[src/rtl/control_pipe_unit_if.sv]
// Control-unit signal bundle: D-stage instruction fields, hazard controls and E-stage flags in,
// per-stage control out.
interface control_pipe_unit_if #(
  parameter int ALU_CTRL_W = 4
);
  logic [6:0]            Op;
  logic [2:0]            funct3;
  logic [6:0]            funct7;
  logic                  StallE;
  logic                  FlushE;
  logic                  ZeroE;
  logic                  LtE;
  logic                  LtuE;

  logic [2:0]            ImmSrcD;
  logic                  IllegalD;
  logic                  RegWriteE;
  logic                  MemWriteE;
  logic                  ALUSrcE;
  logic                  BranchE;
  logic                  JumpE;
  logic [1:0]            ResultSrcE;
  logic [ALU_CTRL_W-1:0] ALUControlE;
  logic                  PCSrcE;
  logic                  RegWriteM;
  logic                  MemWriteM;
  logic [1:0]            ResultSrcM;
  logic                  RegWriteW;
  logic [1:0]            ResultSrcW;

  // Datapath / pipeline side: supplies the instruction fields and flags, consumes the control.
  modport master (
    output Op, funct3, funct7, StallE, FlushE, ZeroE, LtE, LtuE,
    input  ImmSrcD, IllegalD, RegWriteE, MemWriteE, ALUSrcE, BranchE, JumpE,
           ResultSrcE, ALUControlE, PCSrcE, RegWriteM, MemWriteM, ResultSrcM,
           RegWriteW, ResultSrcW
  );

  // Control unit side.
  modport slave (
    input  Op, funct3, funct7, StallE, FlushE, ZeroE, LtE, LtuE,
    output ImmSrcD, IllegalD, RegWriteE, MemWriteE, ALUSrcE, BranchE, JumpE,
           ResultSrcE, ALUControlE, PCSrcE, RegWriteM, MemWriteM, ResultSrcM,
           RegWriteW, ResultSrcW
  );
endinterface

[src/rtl/control_pipe_unit.sv]
// RISC-V pipelined control unit: decodes in D, carries the control bundle through E/M/W,
// and resolves the branch/jump redirect in E.
module control_pipe_unit #(
  parameter int ALU_CTRL_W = 4,
  parameter bit BRANCH_EXT = 1'b0
) (
  input logic                clk,
  input logic                rst,
  control_pipe_unit_if.slave bus
);

  typedef enum logic [3:0] {
    ALU_ADD   = 4'b0000,
    ALU_SUB   = 4'b0001,
    ALU_AND   = 4'b0010,
    ALU_OR    = 4'b0011,
    ALU_XOR   = 4'b0100,
    ALU_SLT   = 4'b0101,
    ALU_SLL   = 4'b0110,
    ALU_SRL   = 4'b0111,
    ALU_SRA   = 4'b1000,
    ALU_SLTU  = 4'b1001,
    ALU_PASSB = 4'b1010
  } alu_op_t;

  typedef enum logic [6:0] {
    OP_R      = 7'b0110011,
    OP_I      = 7'b0010011,
    OP_LOAD   = 7'b0000011,
    OP_STORE  = 7'b0100011,
    OP_BRANCH = 7'b1100011,
    OP_JAL    = 7'b1101111,
    OP_LUI    = 7'b0110111
  } opcode_t;

  typedef struct packed {
    logic       reg_write;
    logic       mem_write;
    logic       alu_src;
    logic       branch;
    logic       jump;
    logic [1:0] result_src;
    alu_op_t    alu_op;
    logic [2:0] funct3;
  } ctl_e_t;

  typedef struct packed {
    logic       reg_write;
    logic       mem_write;
    logic [1:0] result_src;
  } ctl_m_t;

  typedef struct packed {
    logic       reg_write;
    logic [1:0] result_src;
  } ctl_w_t;

  ctl_e_t     dec;
  logic [2:0] imm_src_d;
  logic       illegal_d;
  ctl_e_t     ctl_e;
  ctl_m_t     ctl_m;
  ctl_w_t     ctl_w;
  logic       take;

  // alt selects sub (funct3=000) or sra (funct3=101); other funct3 values ignore it.
  function automatic alu_op_t alu_arith(input logic [2:0] f3, input logic alt);
    alu_op_t op;
    case (f3)
      3'b000:  op = alt ? ALU_SUB : ALU_ADD;
      3'b001:  op = ALU_SLL;
      3'b010:  op = ALU_SLT;
      3'b011:  op = ALU_SLTU;
      3'b100:  op = ALU_XOR;
      3'b101:  op = alt ? ALU_SRA : ALU_SRL;
      3'b110:  op = ALU_OR;
      default: op = ALU_AND;
    endcase
    return op;
  endfunction

  always_comb begin
    dec        = '0;
    dec.alu_op = ALU_ADD;
    dec.funct3 = bus.funct3;
    imm_src_d  = 3'b000;
    illegal_d  = 1'b0;
    case (bus.Op)
      OP_R: begin
        dec.reg_write = 1'b1;
        dec.alu_op    = alu_arith(bus.funct3, bus.funct7[5]);
      end
      OP_I: begin
        // addi has no subtract form, so funct7[5] only matters for the shift-right pair
        dec.reg_write = 1'b1;
        dec.alu_src   = 1'b1;
        dec.alu_op    = alu_arith(bus.funct3, bus.funct7[5] & (bus.funct3 != 3'b000));
      end
      OP_LOAD: begin
        dec.reg_write  = 1'b1;
        dec.alu_src    = 1'b1;
        dec.result_src = 2'b01;
      end
      OP_STORE: begin
        dec.alu_src   = 1'b1;
        dec.mem_write = 1'b1;
        imm_src_d     = 3'b001;
      end
      OP_BRANCH: begin
        dec.branch = 1'b1;
        dec.alu_op = ALU_SUB;
        imm_src_d  = 3'b010;
      end
      OP_JAL: begin
        dec.reg_write  = 1'b1;
        dec.result_src = 2'b10;
        dec.jump       = 1'b1;
        imm_src_d      = 3'b011;
      end
      OP_LUI: begin
        dec.reg_write = 1'b1;
        dec.alu_src   = 1'b1;
        dec.alu_op    = ALU_PASSB;
        imm_src_d     = 3'b100;
      end
      default: illegal_d = 1'b1;
    endcase
  end

  // Flush wins over stall in E; a stalled E must not also issue into M, so M takes a bubble.
  always_ff @(posedge clk or negedge rst) begin
    if (!rst) begin
      ctl_e <= '0;
      ctl_m <= '0;
      ctl_w <= '0;
    end else begin
      if (bus.FlushE)
        ctl_e <= '0;
      else if (!bus.StallE)
        ctl_e <= dec;

      if (bus.StallE && !bus.FlushE)
        ctl_m <= '0;
      else
        ctl_m <= '{reg_write: ctl_e.reg_write, mem_write: ctl_e.mem_write,
                   result_src: ctl_e.result_src};

      ctl_w <= '{reg_write: ctl_m.reg_write, result_src: ctl_m.result_src};
    end
  end

  always_comb begin
    take = 1'b0;
    case (ctl_e.funct3)
      3'b000:  take = bus.ZeroE;
      3'b001:  take = !bus.ZeroE;
      3'b100:  take = BRANCH_EXT & bus.LtE;
      3'b101:  take = BRANCH_EXT & !bus.LtE;
      3'b110:  take = BRANCH_EXT & bus.LtuE;
      3'b111:  take = BRANCH_EXT & !bus.LtuE;
      default: take = 1'b0;
    endcase
  end

  assign bus.ImmSrcD     = imm_src_d;
  assign bus.IllegalD    = illegal_d;
  assign bus.RegWriteE   = ctl_e.reg_write;
  assign bus.MemWriteE   = ctl_e.mem_write;
  assign bus.ALUSrcE     = ctl_e.alu_src;
  assign bus.BranchE     = ctl_e.branch;
  assign bus.JumpE       = ctl_e.jump;
  assign bus.ResultSrcE  = ctl_e.result_src;
  assign bus.ALUControlE = ALU_CTRL_W'(ctl_e.alu_op);
  assign bus.PCSrcE      = ctl_e.jump | (ctl_e.branch & take);
  assign bus.RegWriteM   = ctl_m.reg_write;
  assign bus.MemWriteM   = ctl_m.mem_write;
  assign bus.ResultSrcM  = ctl_m.result_src;
  assign bus.RegWriteW   = ctl_w.reg_write;
  assign bus.ResultSrcW  = ctl_w.result_src;

endmodule
[src/flat_wrapper.sv]
// flat-port wrapper written by rule: the top's interface ports become plain ports
module control_pipe_unit_flat 
#(
  parameter int ALU_CTRL_W = 4,
  parameter bit BRANCH_EXT = 1'b0
)
  (clk, rst, bus_Op, bus_funct3, bus_funct7, bus_StallE, bus_FlushE, bus_ZeroE, bus_LtE, bus_LtuE, bus_ImmSrcD, bus_IllegalD, bus_RegWriteE, bus_MemWriteE, bus_ALUSrcE, bus_BranchE, bus_JumpE, bus_ResultSrcE, bus_ALUControlE, bus_PCSrcE, bus_RegWriteM, bus_MemWriteM, bus_ResultSrcM, bus_RegWriteW, bus_ResultSrcW);
  control_pipe_unit_if #(.ALU_CTRL_W(ALU_CTRL_W)) bus_i ();
  input logic clk;
  input logic rst;
  input wire logic [$bits(bus_i.Op)-1:0] bus_Op;
  input wire logic [$bits(bus_i.funct3)-1:0] bus_funct3;
  input wire logic [$bits(bus_i.funct7)-1:0] bus_funct7;
  input wire logic [$bits(bus_i.StallE)-1:0] bus_StallE;
  input wire logic [$bits(bus_i.FlushE)-1:0] bus_FlushE;
  input wire logic [$bits(bus_i.ZeroE)-1:0] bus_ZeroE;
  input wire logic [$bits(bus_i.LtE)-1:0] bus_LtE;
  input wire logic [$bits(bus_i.LtuE)-1:0] bus_LtuE;
  output wire logic [$bits(bus_i.ImmSrcD)-1:0] bus_ImmSrcD;
  output wire logic [$bits(bus_i.IllegalD)-1:0] bus_IllegalD;
  output wire logic [$bits(bus_i.RegWriteE)-1:0] bus_RegWriteE;
  output wire logic [$bits(bus_i.MemWriteE)-1:0] bus_MemWriteE;
  output wire logic [$bits(bus_i.ALUSrcE)-1:0] bus_ALUSrcE;
  output wire logic [$bits(bus_i.BranchE)-1:0] bus_BranchE;
  output wire logic [$bits(bus_i.JumpE)-1:0] bus_JumpE;
  output wire logic [$bits(bus_i.ResultSrcE)-1:0] bus_ResultSrcE;
  output wire logic [$bits(bus_i.ALUControlE)-1:0] bus_ALUControlE;
  output wire logic [$bits(bus_i.PCSrcE)-1:0] bus_PCSrcE;
  output wire logic [$bits(bus_i.RegWriteM)-1:0] bus_RegWriteM;
  output wire logic [$bits(bus_i.MemWriteM)-1:0] bus_MemWriteM;
  output wire logic [$bits(bus_i.ResultSrcM)-1:0] bus_ResultSrcM;
  output wire logic [$bits(bus_i.RegWriteW)-1:0] bus_RegWriteW;
  output wire logic [$bits(bus_i.ResultSrcW)-1:0] bus_ResultSrcW;
  assign bus_i.Op = bus_Op;
  assign bus_i.funct3 = bus_funct3;
  assign bus_i.funct7 = bus_funct7;
  assign bus_i.StallE = bus_StallE;
  assign bus_i.FlushE = bus_FlushE;
  assign bus_i.ZeroE = bus_ZeroE;
  assign bus_i.LtE = bus_LtE;
  assign bus_i.LtuE = bus_LtuE;
  assign bus_ImmSrcD = bus_i.ImmSrcD;
  assign bus_IllegalD = bus_i.IllegalD;
  assign bus_RegWriteE = bus_i.RegWriteE;
  assign bus_MemWriteE = bus_i.MemWriteE;
  assign bus_ALUSrcE = bus_i.ALUSrcE;
  assign bus_BranchE = bus_i.BranchE;
  assign bus_JumpE = bus_i.JumpE;
  assign bus_ResultSrcE = bus_i.ResultSrcE;
  assign bus_ALUControlE = bus_i.ALUControlE;
  assign bus_PCSrcE = bus_i.PCSrcE;
  assign bus_RegWriteM = bus_i.RegWriteM;
  assign bus_MemWriteM = bus_i.MemWriteM;
  assign bus_ResultSrcM = bus_i.ResultSrcM;
  assign bus_RegWriteW = bus_i.RegWriteW;
  assign bus_ResultSrcW = bus_i.ResultSrcW;
  control_pipe_unit #(.ALU_CTRL_W(ALU_CTRL_W), .BRANCH_EXT(BRANCH_EXT)) u_core (.clk(clk), .rst(rst), .bus(bus_i));
endmodule
[config.mk]
export PLATFORM = asap7
export DESIGN_NAME = control_pipe_unit_flat
export DESIGN_NICKNAME = d
export VERILOG_FILES = /design/src/rtl/control_pipe_unit_if.sv /design/src/rtl/control_pipe_unit.sv /design/src/flat_wrapper.sv
export SDC_FILE = /design/constraint.sdc
export NUM_CORES = 1
export LEC_CHECK = 0
export BUFFER_PORTS_ARGS = -buffer_cell BUFx2_ASAP7_75t_R
export CAP_MARGIN = 0
export CELL_PAD_IN_SITES_DETAIL_PLACEMENT = 1
export CELL_PAD_IN_SITES_GLOBAL_PLACEMENT = 2
export CORE_MARGIN = 1.2
export CORE_UTILIZATION = 28
export CORNER = TC
export CTS_BUF_LIST = BUFx16f_ASAP7_75t_R
export CTS_CLUSTER_DIAMETER = 30
export DETAILED_ROUTE_END_ITERATION = 8
export MAX_ROUTING_LAYER = M5
export PLACE_DENSITY_LB_ADDON = 0.3
export SYNTH_ARGS = -nofsm -noshare
export SYNTH_HDL_FRONTEND = slang
export SYNTH_SLANG_ARGS = --single-unit
[constraint.sdc]
# times in ps, capacitances in fF
create_clock -name clk -period 162 [get_ports clk]
set_input_delay 16.2 -clock clk [delete_from_list [all_inputs] [get_ports clk]]
set_output_delay 16.2 -clock clk [all_outputs]
set_load 0.5 [all_outputs]
[asap7_excerpts/config.mk]
# Excerpt of asap7/config.mk
# A value set with ?= is a default, which the design's own settings replace.
export DONT_USE_CELLS          = *x1p*_ASAP7* *xp*_ASAP7*
export DONT_USE_CELLS          += SDF* ICG*
export IO_PLACER_H             ?= M4
export IO_PLACER_V             ?= M5
export MIN_ROUTING_LAYER       ?= M2
export MIN_CLK_ROUTING_LAYER   ?= M4
export MAX_ROUTING_LAYER       ?= M7
[asap7_excerpts/tech.lef]
# Excerpt of asap7/lef/asap7_tech_1x_201209.lef
LAYER M1
  TYPE ROUTING ;
  DIRECTION VERTICAL ;
  PITCH 0.036 ;
  WIDTH 0.018 ;
END M1
LAYER M2
  TYPE ROUTING ;
  DIRECTION HORIZONTAL ;
  WIDTH 0.018 ;
  PITCH 0.045 0.036 ;
END M2
LAYER M3
  TYPE ROUTING ;
  DIRECTION VERTICAL ;
  PITCH 0.036 ;
  WIDTH 0.018 ;
END M3
LAYER M4
  TYPE ROUTING ;
  DIRECTION HORIZONTAL ;
  PITCH 0.048 ;
  WIDTH 0.024 ;
END M4
LAYER M5
  TYPE ROUTING ;
  DIRECTION VERTICAL ;
  PITCH 0.048 ;
  WIDTH 0.024 ;
END M5
LAYER M6
  TYPE ROUTING ;
  DIRECTION HORIZONTAL ;
  PITCH 0.064 ;
  WIDTH 0.032 ;
END M6
LAYER M7
  TYPE ROUTING ;
  DIRECTION VERTICAL ;
  PITCH 0.064 ;
  WIDTH 0.032 ;
  TYPE ROUTING ;
  DIRECTION VERTICAL ;
END M7
# Excerpt of asap7/lef/asap7sc7p5t_28_R_1x_220121a.lef
SITE asap7sc7p5t
  CLASS CORE ;
  SIZE 0.054 BY 0.270 ;
END asap7sc7p5t
[asap7_excerpts/setRC.tcl]
# Excerpt of asap7/setRC.tcl
# Resistance in kohm and capacitance in fF, per um of wire. Final timing uses extracted values instead.
set_layer_rc -layer M2 -resistance 4.62311E-02 -capacitance 1.84542E-01
set_layer_rc -layer M3 -resistance 3.63251E-02 -capacitance 1.53955E-01
set_layer_rc -layer M4 -resistance 2.03083E-02 -capacitance 1.89434E-01
set_layer_rc -layer M5 -resistance 1.93005E-02 -capacitance 1.71593E-01
set_layer_rc -layer M6 -resistance 1.18619E-02 -capacitance 1.76146E-01
set_layer_rc -layer M7 -resistance 1.25311E-02 -capacitance 1.47030E-01
set_wire_rc -signal -resistance 3.23151E-02 -capacitance 1.73323E-01
set_wire_rc -clock -resistance 5.13971E-02 -capacitance 1.44549E-01
[asap7_excerpts/cells.lib]
/* An excerpt, not the whole library; the values are those that the flow read. Cells: for some kinds
   of gate, the type with the most instances after synthesis (run 1). It also covers part of the
   worst setup path after synthesis (run 1). Some of that path's arcs have their delay table, with
   only the index points near the path's slews and loads. Of an arc's conditions, only those that
   set its delay on the path are kept. Further tables are examples, with their first few index
   points only. All files have the units and conditions of the first. Everything else is left out.
   */
/* asap7/lib/NLDM/asap7sc7p5t_AO_RVT_TT_nldm_211120.lib.gz */
library (asap7sc7p5t_AO_RVT_TT_nldm_211120) {
  delay_model : table_lookup;
  capacitive_load_unit (1,ff);
  leakage_power_unit : "1pW";
  time_unit : "1ps";
  voltage_unit : "1V";
  input_threshold_pct_fall : 50;
  input_threshold_pct_rise : 50;
  nom_temperature : 25;
  nom_voltage : 0.7;
  output_threshold_pct_fall : 50;
  output_threshold_pct_rise : 50;
  slew_lower_threshold_pct_fall : 10;
  slew_lower_threshold_pct_rise : 10;
  slew_upper_threshold_pct_fall : 90;
  slew_upper_threshold_pct_rise : 90;
  operating_conditions (PVT_0P7V_25C) {
    process : 1;
    temperature : 25;
    voltage : 0.7;
  }
  cell (AO21x1_ASAP7_75t_R) {
    area : 0.08748;
    leakage_power () {
      value : 121.333;
    }
    pin (Y) {
      direction : output;
      function : "(A1 * A2) + (B)";
    }
    pin (A1) {
      direction : input;
      capacitance : 0.556025;
    }
    pin (A2) {
      direction : input;
      capacitance : 0.57002;
    }
    pin (B) {
      direction : input;
      capacitance : 0.570737;
    }
  }
}
/* asap7/lib/NLDM/asap7sc7p5t_INVBUF_RVT_TT_nldm_220122.lib.gz */
library (asap7sc7p5t_INVBUF_RVT_TT_nldm_211120) {
  power_lut_template (power_template_7x7_x1) {
    variable_1 : input_transition_time;
    variable_2 : total_output_net_capacitance;
  }
  cell (INVx1_ASAP7_75t_R) {
    area : 0.04374;
    leakage_power () {
      value : 51.1588;
    }
    pin (Y) {
      direction : output;
      function : "!A";
      internal_power () {
        related_pin : "A";
        rise_power (power_template_7x7_x1) {
          index_1 ("5, 10, 20");
          index_2 ("0.72, 1.44, 2.88");
          values ( \
            "0.121576, 0.124757, 0.126906", \
            "0.116237, 0.119238, 0.120157", \
            "0.114365, 0.116262, 0.120033" \
          );
        }
      }
    }
    pin (A) {
      direction : input;
      capacitance : 0.619928;
    }
  }
}
/* asap7/lib/NLDM/asap7sc7p5t_OA_RVT_TT_nldm_211120.lib.gz */
library (asap7sc7p5t_OA_RVT_TT_nldm_211120) {
  lu_table_template (delay_template_7x7_x1) {
    variable_1 : input_net_transition;
    variable_2 : total_output_net_capacitance;
  }
  cell (OAI21x1_ASAP7_75t_R) {
    area : 0.11664;
    pin (Y) {
      direction : output;
      function : "(!A1 * !A2) + (!B)";
      timing () {
        related_pin : "B";
        timing_sense : negative_unate;
        timing_type : combinational;
        when : "(!A1 * A2)";
        cell_rise (delay_template_7x7_x1) {
          index_1 ("20, 40");
          index_2 ("0.72, 1.44");
          values ( \
            "10.0604, 12.2765", \
            "13.3827, 16.5399" \
          );
        }
      }
    }
    pin (A1) {
      direction : input;
      capacitance : 1.1124;
    }
    pin (A2) {
      direction : input;
      capacitance : 0.952497;
    }
    pin (B) {
      direction : input;
      capacitance : 1.25069;
    }
  }
}
/* asap7/lib/NLDM/asap7sc7p5t_SEQ_RVT_TT_nldm_220123.lib */
library (asap7sc7p5t_SEQ_RVT_TT_nldm_220123) {
  power_lut_template (passive_power_template_7x1) {
    variable_1 : input_transition_time;
  }
  cell (DFFASRHQNx1_ASAP7_75t_R) {
    area : 0.37908;
    leakage_power () {
      value : 288.555;
    }
    pin (QN) {
      direction : output;
      function : "IQN";
    }
    pin (CLK) {
      direction : input;
      capacitance : 0.462899;
      internal_power () {
        when : "(!D * !RESETN * !SETN * !QN)";
        rise_power (passive_power_template_7x1) {
          index_1 ("5, 10, 20");
          values ( \
            "0.267014, 0.264108, 0.259228" \
          );
        }
      }
    }
    pin (D) {
      direction : input;
      capacitance : 0.561679;
    }
    pin (RESETN) {
      direction : input;
      capacitance : 0.73979;
    }
    pin (SETN) {
      direction : input;
      capacitance : 1.07945;
    }
    ff (IQN,IQNN) {
      clear : "!SETN";
      clocked_on : "CLK";
      next_state : "!D";
      preset : "!RESETN";
    }
  }
}
/* asap7/lib/NLDM/asap7sc7p5t_SIMPLE_RVT_TT_nldm_211120.lib.gz */
library (asap7sc7p5t_SIMPLE_RVT_TT_nldm_211120) {
  lu_table_template (delay_template_7x7_x1) {
    variable_1 : input_net_transition;
    variable_2 : total_output_net_capacitance;
  }
  cell (AND2x2_ASAP7_75t_R) {
    area : 0.08748;
    leakage_power () {
      value : 149.786;
    }
    pin (Y) {
      direction : output;
      function : "(A * B)";
    }
    pin (A) {
      direction : input;
      capacitance : 0.483326;
    }
    pin (B) {
      direction : input;
      capacitance : 0.526322;
    }
  }
  cell (NAND2x1_ASAP7_75t_R) {
    area : 0.08748;
    leakage_power () {
      value : 91.2355;
    }
    pin (Y) {
      direction : output;
      function : "(!A) + (!B)";
      timing () {
        related_pin : "A";
        timing_sense : negative_unate;
        timing_type : combinational;
        cell_fall (delay_template_7x7_x1) {
          index_1 ("5, 10, 20");
          index_2 ("0.72, 1.44");
          values ( \
            "7.47976, 9.5856", \
            "8.81233, 10.9406", \
            "10.6367, 13.1409" \
          );
        }
      }
    }
    pin (A) {
      direction : input;
      capacitance : 0.990183;
    }
    pin (B) {
      direction : input;
      capacitance : 0.990331;
    }
  }
  cell (OR4x2_ASAP7_75t_R) {
    area : 0.11664;
    pin (Y) {
      direction : output;
      function : "(A) + (B) + (C) + (D)";
      timing () {
        related_pin : "D";
        timing_sense : positive_unate;
        timing_type : combinational;
        cell_fall (delay_template_7x7_x1) {
          index_1 ("20, 40, 80");
          index_2 ("1.44, 2.88");
          values ( \
            "48.3462, 53.0483", \
            "51.7087, 56.423", \
            "57.3003, 62.1038" \
          );
        }
      }
    }
    pin (A) {
      direction : input;
      capacitance : 0.594252;
    }
    pin (B) {
      direction : input;
      capacitance : 0.551577;
    }
    pin (C) {
      direction : input;
      capacitance : 0.548324;
    }
    pin (D) {
      direction : input;
      capacitance : 0.565738;
    }
  }
  cell (OR5x1_ASAP7_75t_R) {
    area : 0.11664;
    pin (Y) {
      direction : output;
      function : "(A) + (B) + (C) + (D) + (E)";
      timing () {
        related_pin : "E";
        timing_sense : positive_unate;
        timing_type : combinational;
        cell_fall (delay_template_7x7_x1) {
          index_1 ("5, 10, 20");
          index_2 ("1.44, 2.88");
          values ( \
            "49.9858, 57.2298", \
            "51.051, 58.3369", \
            "52.9409, 60.2208" \
          );
        }
      }
    }
    pin (A) {
      direction : input;
      capacitance : 0.516661;
    }
    pin (B) {
      direction : input;
      capacitance : 0.469667;
    }
    pin (C) {
      direction : input;
      capacitance : 0.468006;
    }
    pin (D) {
      direction : input;
      capacitance : 0.468636;
    }
    pin (E) {
      direction : input;
      capacitance : 0.505944;
    }
  }
}
# ---- Yosys cells after proc, flatten, opt, wreduce, memory -nomap -nowiden
# Cells that the tools add are included.
dict set report word_totals {
  ff_bits 21
  wordCells 59
  output_inout_bits 23
  inputBits 24
}
dict set report classes {
  muxes 19
  eq_ne 15
  bitwise 3
  reduce_logical 9
}
# cell count
set op_table {}
lappend op_table {{$pmux 4 s7} 2}
lappend op_table {{$mux 14} 2}
lappend op_table {{$eq 7x6->1 const B} 3}
lappend op_table {{$pmux 4 s4} 1}
lappend op_table {{$eq 7x7->1 const B} 2}
lappend op_table {{$mux 4} 3}
lappend op_table {{$pmux 3 s4} 1}
lappend op_table {{$eq 3x3->1 const B} 3}
lappend op_table {{$mux 1} 8}
lappend op_table {{$eq 7x2->1 const B} 1}
lappend op_table {{$eq 7x5->1 const B} 1}
lappend op_table {{$reduce_or 7->1} 1}
lappend op_table {{$eq 3x1->1 const B} 2}
lappend op_table {{$eq 3x2->1 const B} 2}
lappend op_table {{$logic_not 3->1} 2}
lappend op_table {{$reduce_or 5->1} 1}
lappend op_table {{$pmux 2 s2} 1}
lappend op_table {{$reduce_or 4->1} 1}
lappend op_table {{$reduce_bool 3->1} 1}
lappend op_table {{$and 1x1->1} 2}
lappend op_table {{$logic_not 1->1} 2}
lappend op_table {{$ne 2x1->1 const B} 1}
lappend op_table {{$pmux 1 s2} 1}
lappend op_table {{$logic_and 1x1->1} 1}
lappend op_table {{$or 1x1->1} 1}

# ---- Longest topological paths before layout
# Gate-level depths: netlist (run 1).
dict set report logic_depth {
  ltp_word 7
  ltp_mapped 5
  mapped_depth_nobuf 4
}

# ---- Worst setup path after synthesis (run 1)
# Ideal clock, no wire load.
dict set report synth_path {
  path_kind {input port to flip-flop}
  start {input port bus_Op[1]}
  end {register u_core.ctl_e (netlist bit u_core.bus.ResultSrcE[0])}
  path_slack_ps -0.6
  setup_ps 26.9
  required_time_ps 135.1
  t_arrival_ps 135.6
  path_buffers 0
  path_stages 4
  cell_sequence {NAND2x1 OR5x1 OR4x2 OAI21x1}
}
dict set report synth_via {
  elab_chain_cells 4
  word_cells_on_any_way 5
  classes_between {2 x eq/ne; 3 x mux}
}
# element line_no
set synth_rtl {}
lappend synth_rtl {{start, declared} flat_wrapper.sv:11} ;# input wire logic [$bits(bus_i.Op)-1:0] bus_Op;
lappend synth_rtl {{$eq 7x7->1 or $eq 7x2->1 (tied branches)} control_pipe_unit.sv:88} ;# case (bus.Op)
lappend synth_rtl {{$pmux 2 s2 *} control_pipe_unit.sv:88}
lappend synth_rtl {{$mux 14 *} control_pipe_unit.sv:139} ;# else if (!bus.StallE)
lappend synth_rtl {{$mux 14 *} control_pipe_unit.sv:137} ;# if (bus.FlushE)
lappend synth_rtl {{end signal, assigned} control_pipe_unit.sv:133} ;# ctl_e <= '0;
lappend synth_rtl {{end signal, assigned} control_pipe_unit.sv:138} ;# ctl_e <= '0;
lappend synth_rtl {{end signal, assigned} control_pipe_unit.sv:140} ;# ctl_e <= dec;
lappend synth_rtl {{end, declared} control_pipe_unit.sv:61} ;# ctl_e_t ctl_e;
# Mark *: on every way between the ends. The rest lies on a longest branch, timed or not. The select of a mux whose other input is x is not followed.
# A chain may end at the register's enable or synchronous reset.

# ---- Worst setup path in the final report (run 1)
dict set report layout_path {
  start {register u_core.ctl_e[0] in the netlist's numbering}
  end {output port bus_PCSrcE}
}
dict set report layout_via {
  elab_chain_cells 4
  word_cells_on_any_way 5
  classes_between {1 x eq/ne; 1 x mux; 2 x bitwise; 1 x reduce/logical}
}
# element line_no
set layout_rtl {}
lappend layout_rtl {{$eq 3x1->1 or $logic_not 3->1 (tied branches)} control_pipe_unit.sv:154} ;# case (ctl_e.funct3)
lappend layout_rtl {{$pmux 1 s2 *} control_pipe_unit.sv:154}
lappend layout_rtl {{$and 1x1->1 *} control_pipe_unit.sv:174} ;# assign bus.PCSrcE = ctl_e.jump | (ctl_e.branch & take);
lappend layout_rtl {{$or 1x1->1 *} control_pipe_unit.sv:174}
lappend layout_rtl {{end, declared} flat_wrapper.sv:28} ;# output wire logic [$bits(bus_i.PCSrcE)-1:0] bus_PCSrcE;
# Mark *: on every way between the ends. The rest lies on a longest branch, timed or not.

# ---- Use of the excerpt's cells after synthesis (run 1)
# lib_cell count total_area_um2
set synth_cells_by_type {}
lappend synth_cells_by_type {INVx1 27 1.181}
lappend synth_cells_by_type {DFFASRHQNx1 20 7.582}
lappend synth_cells_by_type {AND2x2 11 0.962}
lappend synth_cells_by_type {AO21x1 8 0.700}
lappend synth_cells_by_type {NAND2x1 7 0.612}
lappend synth_cells_by_type {OAI21x1 2 0.233}
lappend synth_cells_by_type {OR4x2 1 0.117}
lappend synth_cells_by_type {OR5x1 1 0.117}
lappend synth_cells_by_type {{other types (20)} 54 6.094}
lappend synth_cells_by_type {{all cells} 131 17.598}

# ---- Slew, load and delay along the worst setup path after synthesis (run 1)
# Ideal clock, no wire load.
dict set report synth_path_start {
  path_kind {input port to flip-flop}
  input_arrival_ps 16.2
}
# lib_cell pins edges in_slew_ps fanout load_cap_fF arc_delay_ps
set synth_arcs {}
lappend synth_arcs {NAND2x1 {A to Y} {rise to fall} 0.0 1 0.51 5.5}
lappend synth_arcs {OR5x1 {E to Y} {fall to fall} 6.1 3 1.74 51.7}
lappend synth_arcs {OR4x2 {D to Y} {fall to fall} 23.8 2 2.50 52.4}
lappend synth_arcs {OAI21x1 {B to Y} {fall to rise} 21.2 1 0.56 9.8}
dict set report synth_capture {
  t_arrival_ps 135.6
  required_time_ps 135.1
  path_slack_ps -0.6
}

==> impl_metrics.json, run 1 <==
{
  "grt_pass1_wl_um": 664,
  "diodes": 0,
  "worstMarginPinSlew_ps": 87.5,
  "finalSetupViolCount": 1,
  "initial_utilization_pct": 29.5,
  "place_congestion": 0.547,
  "ir_drop_uv": 4260,
  "h-tree-depth": 1,
  "nets": 228,
  "report.final.slew_viol_count": 0,
  "portBuffers": 38,
  "drt_wl_total_um": 395,
  "crit_type": "flop to output port",
  "num_vias": 1344,
  "startpoint_type": "flop",
  "wire_per_inst_um": 1.53,
  "dr.pass1.iters": 2,
  "maxCapViolations": 0,
  "worst_slack_ps": -42.9,
  "syn_avg_cell_area_um2": 0.134,
  "syn2layout_area_growth_pct": 46.1,
  "cellLeakagePower_uw": 0.0207,
  "hold_class": "input port to asynchronous set/reset pin",
  "critPathBufInv": 1,
  "fin_crit_sh_pct": 126,
  "syn-cell-area_um2": 17.6,
  "grt_pass1_vias": 1426,
  "pin_count": 47,
  "insertion_delay_ps": 36,
  "root_buffer": "BUFx16f",
  "grt-busiest-layer": "M2",
  "setup_tns_ps": -42.9,
  "nFillCells": 405,
  "grt_use_m2_pct": 9.83,
  "die_area_um2": 107,
  "status": "complete, but fails checks",
  "fin_crit_ps": 205,
  "slowest_stage": "DFFASRHQNx1",
  "rsz0062_at_grt": "true",
  "grt.total_usage_pct": 6.14,
  "slew_headroom_pct": 72.7,
  "viasPerCell": 5.19,
  "overflow": 0,
  "cts.sinks": 20,
  "clk_path_buf_depth": 2,
  "synth_cell_types": 28,
  "grt_max_degree": 21,
  "ys_ff_latch": 20,
  "powerDensity_nw_per_um2": 13600,
  "die_y_um": 10.3,
  "arrival_ps": 189,
  "final_cell_mix": "BUFx2, INVx1, BUFx3",
  "grt_use_m3_pct": 9.37,
  "violations": "setup timing",
  "core_um2": 59.6,
  "drive_above_1_share_pct": 46.8,
  "report.final.hold_viol_count": 0,
  "cts_tree": "done",
  "ant_nets": 0,
  "netlist_instances": 131,
  "crit_required_ps": 146,
  "path_cells": "XNOR2x2 -> AND3x1 -> AO21x1 -> BUFx3",
  "numCtsBuffers": 3,
  "critPathCaptureType": "output port",
  "p_total_uw": 350,
  "critical-path-top-delay-family": "flip-flops",
  "max_freq_ghz": 4.88,
  "dp_hpwl_um": 332,
  "clkSlewWorstSetupHoldPaths_ps": 10,
  "drc_errors": 0,
  "slowest_delay_ps": 61,
  "layout_commonest_cell": "BUFx2",
  "die_w_um": 10.3,
  "drt_iter0_markers": 27,
  "num_rows": 28,
  "cp_max_fo": 2,
  "grt_util_m4_pct": 1.19,
  "finClkSkew_ps": 0.323,
  "ys_seq_area_share_pct": 43.1,
  "ys_warn_count": 1
}
[metal layers]
metal,wire length [µm],part of all wire [%]
M2,157,40
M3,194,49
M4,20,5.1
M5,22,5.6
M6,0,0
M7,0,0
[flip-flops by register name (all words and copies together) (netlist names), 2 cells and up]
signal	flops
u_core.bus.ALUControlE	4
u_core.bus.ResultSrcM	2
u_core.bus.ResultSrcW	2
u_core.ctl_e	3
[through the flow]
step	instance area (µm²)	hold WS (ps)	worst slack, ps	util (%)	instances
CTS	25.4	7.54	-46.4	42.6	260
floorplan	18.4	-4.96	1.28	-	150
global placement	23.4	31.4	-25.6	39.2	251
global route	25.7	8.75	-51.2	43.2	259
finish	25.7	6.00	-42.9	43.2	259
detailed placement	23.4	32.0	-28.1	39.2	251
[cell usage after synthesis]
master        n  area share (%)
INVx1        27             6.7
DFFASRHQNx1  20              43
AND2x2       11             5.5
AO21x1        8             4.0
NAND2x1       7             3.5
NOR2x1        7             3.5
BUFx2         6             2.5
OA21x2        6             3.5
AND4x1        5             2.9
OA211x2       5             3.3
AND3x1        4             2.0
BUFx6f        3             2.5
AND2x4        2             1.7
AND5x1        2             1.3
AO32x1        2             1.3
AOI211x1      2             2.0
AOI21x1       2             1.3
OAI21x1       2             1.3
AO221x2       1            0.91
BUFx3         1            0.50
NOR3x1        1            0.91
NOR3x2        1             1.7
OA31x2        1             1.2
OR3x1         1            0.50
OR4x2         1            0.66
OR5x1         1            0.66
TIEHIx1       1            0.25
XNOR2x2       1            0.91
[what timing repair did]
item / in CTS / in global routing
endpoints found under the hold margin: 21 / 0
setup buffers: 3 / 0
setup endpoints to repair: 3 / 4
hold buffers: 2 / 0
gates resized for setup: 15 / 9
pin swaps: 8 / 5
[worst register-to-register path, delay by kind of cell, from the launching register on]
kind,cells,stage delay (ps)
flops,1,61
compound gates,1,18
buf+inv,1,25
simple gates,2,31
[final timing paths]
kind	from	end	slack (ps)	cells after the start
max	u_core.ctl_e[0]	bus_PCSrcE	-43	4
min	rst	u_core.bus.MemWriteE	6	2
max reg2reg	u_core.ctl_e[0]	u_core.ctl_e[0]	11	4
min reg2reg	u_core.bus.ResultSrcM[1]	u_core.bus.ResultSrcW[1]	50	1
max in group asynchronous	rst	u_core.ctl_e[0]	133	2
min in group clk	bus_FlushE	u_core.bus.MemWriteE	14	3
[layout make-up]
| cell class | count | area, µm² | share of cell area [%] |
|---|---|---|---|
| Sequential cell | 20 | 7.58 | 29.5 |
| Clock buffer | 3 | 0.962 | 3.74 |
| Inverter | 27 | 1.20 | 4.65 |
| Tap cell | 56 | 1.63 | 6.35 |
| Clock inverter | 1 | 0.0729 | 0.283 |
| Multi-Input combinational cell | 73 | 8.18 | 31.8 |
| Tie cell | 20 | 0.875 | 3.40 |
| Timing Repair Buffer | 59 | 5.22 | 20.3 |
[where the power goes]
part | internal, µW | switching [µW] | total [µW]
Clock | 131 | 58.3 | 189
Sequential | 90.4 | 2.02 | 92.4
Combinational | 34.4 | 34.0 | 68.4
Total | 255 | 94.3 | 350
[cells by family after synthesis]
family          synth area share, %
compound gates                 18.9
simple gates                   24.7
flops                          43.1
buf+inv                        12.2
xor+xnor                      0.911
other cells                   0.249
Note: power is estimated with default switching activity, not from simulation.
==> run 2: changes to the inputs <==
--- a/config.mk
+++ b/config.mk
@@ -9,7 +9,7 @@
 export CAP_MARGIN = 0
 export CELL_PAD_IN_SITES_DETAIL_PLACEMENT = 1
 export CELL_PAD_IN_SITES_GLOBAL_PLACEMENT = 2
-export CORE_MARGIN = 1.2
+export CORE_MARGIN = 2
 export CORE_UTILIZATION = 28
 export CORNER = TC
 export CTS_BUF_LIST = BUFx16f_ASAP7_75t_R
@@ -17,6 +17,7 @@
 export DETAILED_ROUTE_END_ITERATION = 8
 export MAX_ROUTING_LAYER = M5
 export PLACE_DENSITY_LB_ADDON = 0.3
+export REMOVE_ABC_BUFFERS = 1
 export SYNTH_ARGS = -nofsm -noshare
 export SYNTH_HDL_FRONTEND = slang
 export SYNTH_SLANG_ARGS = --single-unit
==> constraint.sdc (replaced) <==
# times in ps, capacitances in fF
create_clock -name clk -period 181 [get_ports clk]
set_input_delay 18.1 -clock clk [delete_from_list [all_inputs] [get_ports clk]]
set_output_delay 18.1 -clock clk [all_outputs]
set_load 0.5 [all_outputs]
==> run 2 against run 1 <==
Effect of this change: the flow still finishes with violations (setup timing); wire length up 6.8%; clock-buffer cell count unchanged; worst hold slack better by 2.8 ps; flip-flop and latch count unchanged; clock skew down 0.060 ps; total power down 13%; core utilization down 2.4 points; non-clock buffer count down 9; cell count down 3.5%.
==> impl_metrics.json, run 2 (synthesis results as in run 1) <==
{
  "status": "complete, but fails checks",
  "violations": "setup timing",
  "dp_hpwl_um": 360,
  "grt_max_degree": 21,
  "wire_per_inst_um": 1.69,
  "initial_utilization_pct": 29.7,
  "clkSlewWorstSetupHoldPaths_ps": 11,
  "layout_commonest_cell": "BUFx2",
  "drt_wl_total_um": 422,
  "max_freq_ghz": 4.77,
  "ir_drop_uv": 3730,
  "die_y_um": 11.9,
  "crit_required_ps": 163,
  "num_rows": 28,
  "fin_crit_sh_pct": 116,
  "ant_nets": 0,
  "cellLeakagePower_uw": 0.0182,
  "r2r_cells": 5,
  "syn2layout_area_growth_pct": 37.2,
  "grt.total_usage_pct": 4.84,
  "report.final.slew_viol_count": 0,
  "crit_type": "flop to output port",
  "viasPerCell": 5.36,
  "r2r_start": "u_core.ctl_e[0]",
  "startpoint_type": "flop",
  "pin_count": 47,
  "rsz0062_at_grt": "true",
  "largest_reg_flops": 4,
  "dp_cells": 243,
  "report.final.hold_viol_count": 0,
  "instances_no_fill": 250,
  "cts.sinks": 20,
  "cp_max_fo": 2,
  "place_ws_ps": -11.2,
  "nets": 219,
  "insertion_delay_ps": 37,
  "powerDensity_nw_per_um2": 12700,
  "root_buffer": "BUFx16f",
  "grt_pass1_vias": 1375,
  "hold_class": "input port to asynchronous set/reset pin",
  "numCtsBuffers": 3,
  "h-tree-depth": 1,
  "die_area_um2": 142,
  "finClkSkew_ps": 0.264,
  "cts_tree": "done",
  "portBuffers": 38,
  "drt_iter0_markers": 33,
  "core_um2": 59.2,
  "worst_slack_ps": -28.4,
  "timing.rr.end": "u_core.ctl_e[0]",
  "critPathCaptureType": "output port",
  "drive_above_1_share_pct": 43.8,
  "grt_pass1_wl_um": 662,
  "final_cell_mix": "BUFx2, INVx1, DFFASRHQNx1, TIEHIx1, BUFx3",
  "setup_tns_ps": -28.4,
  "fin_util_pct": 40.8,
  "fin_crit_ps": 209,
  "slew_headroom_pct": 72.0,
  "worstMarginPinSlew_ps": 89.7,
  "diodes": 0,
  "finalSetupViolCount": 1,
  "die_w_um": 11.9,
  "r2r_setup_slack_ps": 16,
  "num_vias": 1341,
  "drc_errors": 0,
  "clk_path_buf_depth": 2,
  "maxCapViolations": 0,
  "arrival_ps": 191,
  "place_congestion": 0.545,
  "dr.pass1.iters": 2,
  "overflow": 0
}
-- run 2: cell types whose count changed in the layout (fill, tap and decap cells not counted), sizes merged --
cell / previous run / this run
BUF: 62 / 53
-- run 2: per-layer routing --
metal,global-route usage (%),routed length (µm)
M3,7.38,198
M5,1.77,28
M7,-,0
M6,-,0
M2,6.96,147
M4,2.10,48
-- run 2: area by class of cell --
class	count	area (µm²)
clock buffers	3	0.962
clock inverters	1	0.0729
fillers	409	35.1
inverters	27	1.20
multi-input cells	73	8.00
flip-flops and latches	20	7.58
well taps	56	1.63
tie cells	20	0.875
repair buffers	50	3.82
-- run 2: worst max-delay path by stage --
stage                               start                        to  slack [ps]  depth (start not counted)
after floorplan                 bus_Op[1]  u_core.bus.ResultSrcE[0]          17                          4
after global placement          bus_Op[1]  u_core.bus.ResultSrcE[0]         -10                          5
after detailed placement        bus_Op[1]  u_core.bus.ResultSrcE[0]         -11                          5
after CTS                 u_core.ctl_e[0]                bus_PCSrcE         -30                          4
after global routing      u_core.ctl_e[0]                bus_PCSrcE         -34                          4
final                     u_core.ctl_e[0]                bus_PCSrcE         -28                          4
-- run 2: stage by stage --
step	hold slack (ps)	instance area (µm²)	power (µW)
after global placement	34.0	22.7	135
after CTS	10.1	23.9	309
after global routing	10.8	24.1	316
final	8.83	24.1	306
after detailed placement	35.2	22.7	136
after floorplan	-3.06	17.5	109
-- run 2: critical path, cell delays in order (launching register included) --
cell         delay, ps
DFFASRHQNx1         61
XNOR2x2             33
AND3x1              25
AO21x1              20
BUFx3               16
-- run 2: power by group --
| part | switching [µW] | total [µW] | leakage [µW] | internal, µW |
|---|---|---|---|---|
| sequential | 1.75 | 82.6 | 0.00291 | 80.9 |
| clock | 53.4 | 170 | 0.00161 | 117 |
| combinational | 29.6 | 53.1 | 0.0137 | 23.4 |
| total | 84.8 | 306 | 0.0182 | 221 |
-- run 2: timing repair --
item,in CTS,in global routing
resized for setup,1,3
setup buffers,1,0
gates cloned,0,0
setup endpoints to repair,2,2
hold buffers,2,0
pin swaps,2,0
endpoints found under the hold margin,21,0
==> run 3: changes to the inputs <==
--- a/config.mk
+++ b/config.mk
@@ -18,6 +18,7 @@
 export MAX_ROUTING_LAYER = M5
 export PLACE_DENSITY_LB_ADDON = 0.3
 export REMOVE_ABC_BUFFERS = 1
+export SKIP_CTS_REPAIR_TIMING = 1
 export SYNTH_ARGS = -nofsm -noshare
 export SYNTH_HDL_FRONTEND = slang
 export SYNTH_SLANG_ARGS = --single-unit
==> constraint.sdc (replaced) <==
# times in ps, capacitances in fF
create_clock -name clk -period 181 [get_ports clk]
set_input_delay 18.1 -clock clk [delete_from_list [all_inputs] [get_ports clk]]
set_output_delay 18.1 -clock clk [all_outputs]
set_load 1 [all_outputs]
==> run 3 against run 2 <==
Effect of this change: the run still ends with setup timing unresolved; sequential share of layout area shrank 0.19 points; first-iteration DRC count is 24% lower; non-clock buffer count up 1; worst setup slack improved by 0.69 ps.
==> impl_metrics.json, run 3 (synthesis results as in run 1) <==
{
  "status": "complete, but fails checks",
  "violations": "setup timing",
  "sequentialPowerShare_pct": 26.9,
  "dr.pass1.iters": 2,
  "grt.total_usage_pct": 5.01,
  "timing.rr.end": "u_core.ctl_e[0]",
  "drive_above_1_share_pct": 44.1,
  "power_frac_comb_pct": 17.7,
  "num_vias": 1318,
  "overflow": 0,
  "cts.sinks": 20,
  "path_cells": "XNOR2x2 -> AND3x1 -> AO21x1 -> BUFx3",
  "hold_slack_ps": 5.65,
  "p_sw_share_pct": 27.6,
  "drt_wl_total_um": 423,
  "rsz0062_at_grt": "true",
  "finalSetupViolCount": 1,
  "fin_util_pct": 41.0,
  "dp_hpwl_um": 358,
  "die_y_um": 11.9,
  "slowest_stage": "DFFASRHQNx1",
  "startpoint_type": "flop",
  "diodes": 0,
  "finClkSkew_ps": 0.737,
  "ff_latch_area_um2": 7.58,
  "num_rows": 28,
  "ant_nets": 0,
  "layout_commonest_cell": "BUFx2",
  "report.final.slew_viol_count": 0,
  "r2r_setup_slack_ps": 16,
  "grt-busiest-layer": "M3",
  "p_total_uw": 306,
  "die_area_um2": 142,
  "cellLeakagePower_uw": 0.0184,
  "slew_headroom_pct": 72.1,
  "ir_drop_uv": 3960,
  "grt_pass1_wl_um": 681,
  "fin_crit_sh_pct": 115,
  "viasPerCell": 5.25,
  "maxCapViolations": 0,
  "core_um2": 59.2,
  "worstMarginPinSlew_ps": 89.4,
  "slowest_delay_ps": 61,
  "clkPwrFrac_pct": 55.3,
  "cts_tree": "done",
  "r2r_start": "u_core.ctl_e[0]",
  "largest_reg_flops": 4,
  "pin_count": 47,
  "critPathCaptureType": "output port",
  "r2r_cells": 5,
  "root_buffer": "BUFx16f",
  "nFillCells": 392,
  "portBuffers": 38,
  "multiInputGateArea_um2": 8.00,
  "cp_max_fo": 2,
  "nets": 220,
  "place_congestion": 0.540,
  "wire_per_inst_um": 1.69,
  "syn2layout_area_growth_pct": 38.0,
  "final_cell_mix": "BUFx2, INVx1, DFFASRHQNx1, TIEHIx1, BUFx3",
  "grt_pass1_vias": 1415,
  "arrival_ps": 191,
  "hold_class": "input port to asynchronous set/reset pin",
  "insertion_delay_ps": 36,
  "fin_crit_ps": 209,
  "drt_iter0_markers": 25,
  "clkSlewWorstSetupHoldPaths_ps": 11,
  "grt_use_m3_pct": 7.77,
  "report.final.hold_viol_count": 0,
  "initial_utilization_pct": 29.7,
  "power.switching_uw": 84.5,
  "worst_slack_ps": -27.7,
  "clk_path_buf_depth": 2,
  "grt_util_m4_pct": 2.24,
  "h-tree-depth": 1,
  "powerDensity_nw_per_um2": 12600,
  "drc_errors": 0,
  "crit_type": "flop to output port",
  "grt_max_degree": 21,
  "crit_required_ps": 163,
  "max_freq_ghz": 4.79,
  "grt_use_m2_pct": 7.20,
  "die_w_um": 11.9,
  "numCtsBuffers": 3,
  "p_int_uw": 222
}
[run 3: cell types whose count changed in the layout (fill, tap and decap cells not counted), sizes merged]
cell,change
BUF,+1
[run 3: power by group through the flow]
stage / Combinational [µW] / Clock (µW) / Sequential, µW
finish: 54.3 / 170 / 82.6
global route: 58.0 / 177 / 82.7
CTS: 52.8 / 172 / 82.6
floorplan: 25.5 / 0 / 83.9
detailed placement: 52.6 / 0 / 84.0
global placement: 51.7 / 0 / 84.0
[run 3: worst max path at each step]
stage,from,endpoint,slack (ps),depth (start not counted)
2_1_floorplan,bus_Op[1],u_core.bus.ResultSrcE[0],17,4
3_3_place_gp,bus_Op[1],u_core.bus.ResultSrcE[0],-10,5
3_5_place_dp,bus_Op[1],u_core.bus.ResultSrcE[0],-14,5
4_1_cts,u_core.ctl_e[0],bus_PCSrcE,-32,4
5_1_grt,u_core.ctl_e[0],bus_PCSrcE,-33,4
6_report,u_core.ctl_e[0],bus_PCSrcE,-28,4
[run 3: through the flow]
stage,TNS (ps),instances,instance area (µm²),setup slack (ps)
after floorplan,0,140,17.5,16.5
after global placement,-19.3,244,22.7,-10.1
after detailed placement,-26.4,244,22.7,-13.7
after CTS,-34.7,248,23.8,-32.4
after global routing,-33.4,251,24.3,-33.4
final,-27.7,251,24.3,-27.7
[run 3: layout make-up]
cell class | count | area share [%]
multi-input combinational | 73 | 33.0
timing repair buffer | 51 | 16.3
tie | 20 | 3.60
clock inverter | 1 | 0.300
tap | 56 | 6.72
sequential | 20 | 31.2
clock buffer | 3 | 3.96
inverter | 27 | 4.92
[run 3: critical path: cells and delay by family (launching register included)]
family | cells | cell delay (ps)
simple gates | 1 | 24
flops | 1 | 61
xor+xnor | 1 | 33
buf+inv | 1 | 17
compound gates | 1 | 19
[run 3: layer usage]
layer  wire length (µm)  vias to the layer above
M1                    -                      532
M2                  151                      698
M3                  199                       65
M4                   48                       23
M5                   22                        0
M6                    0                        0
M7                    0                        -
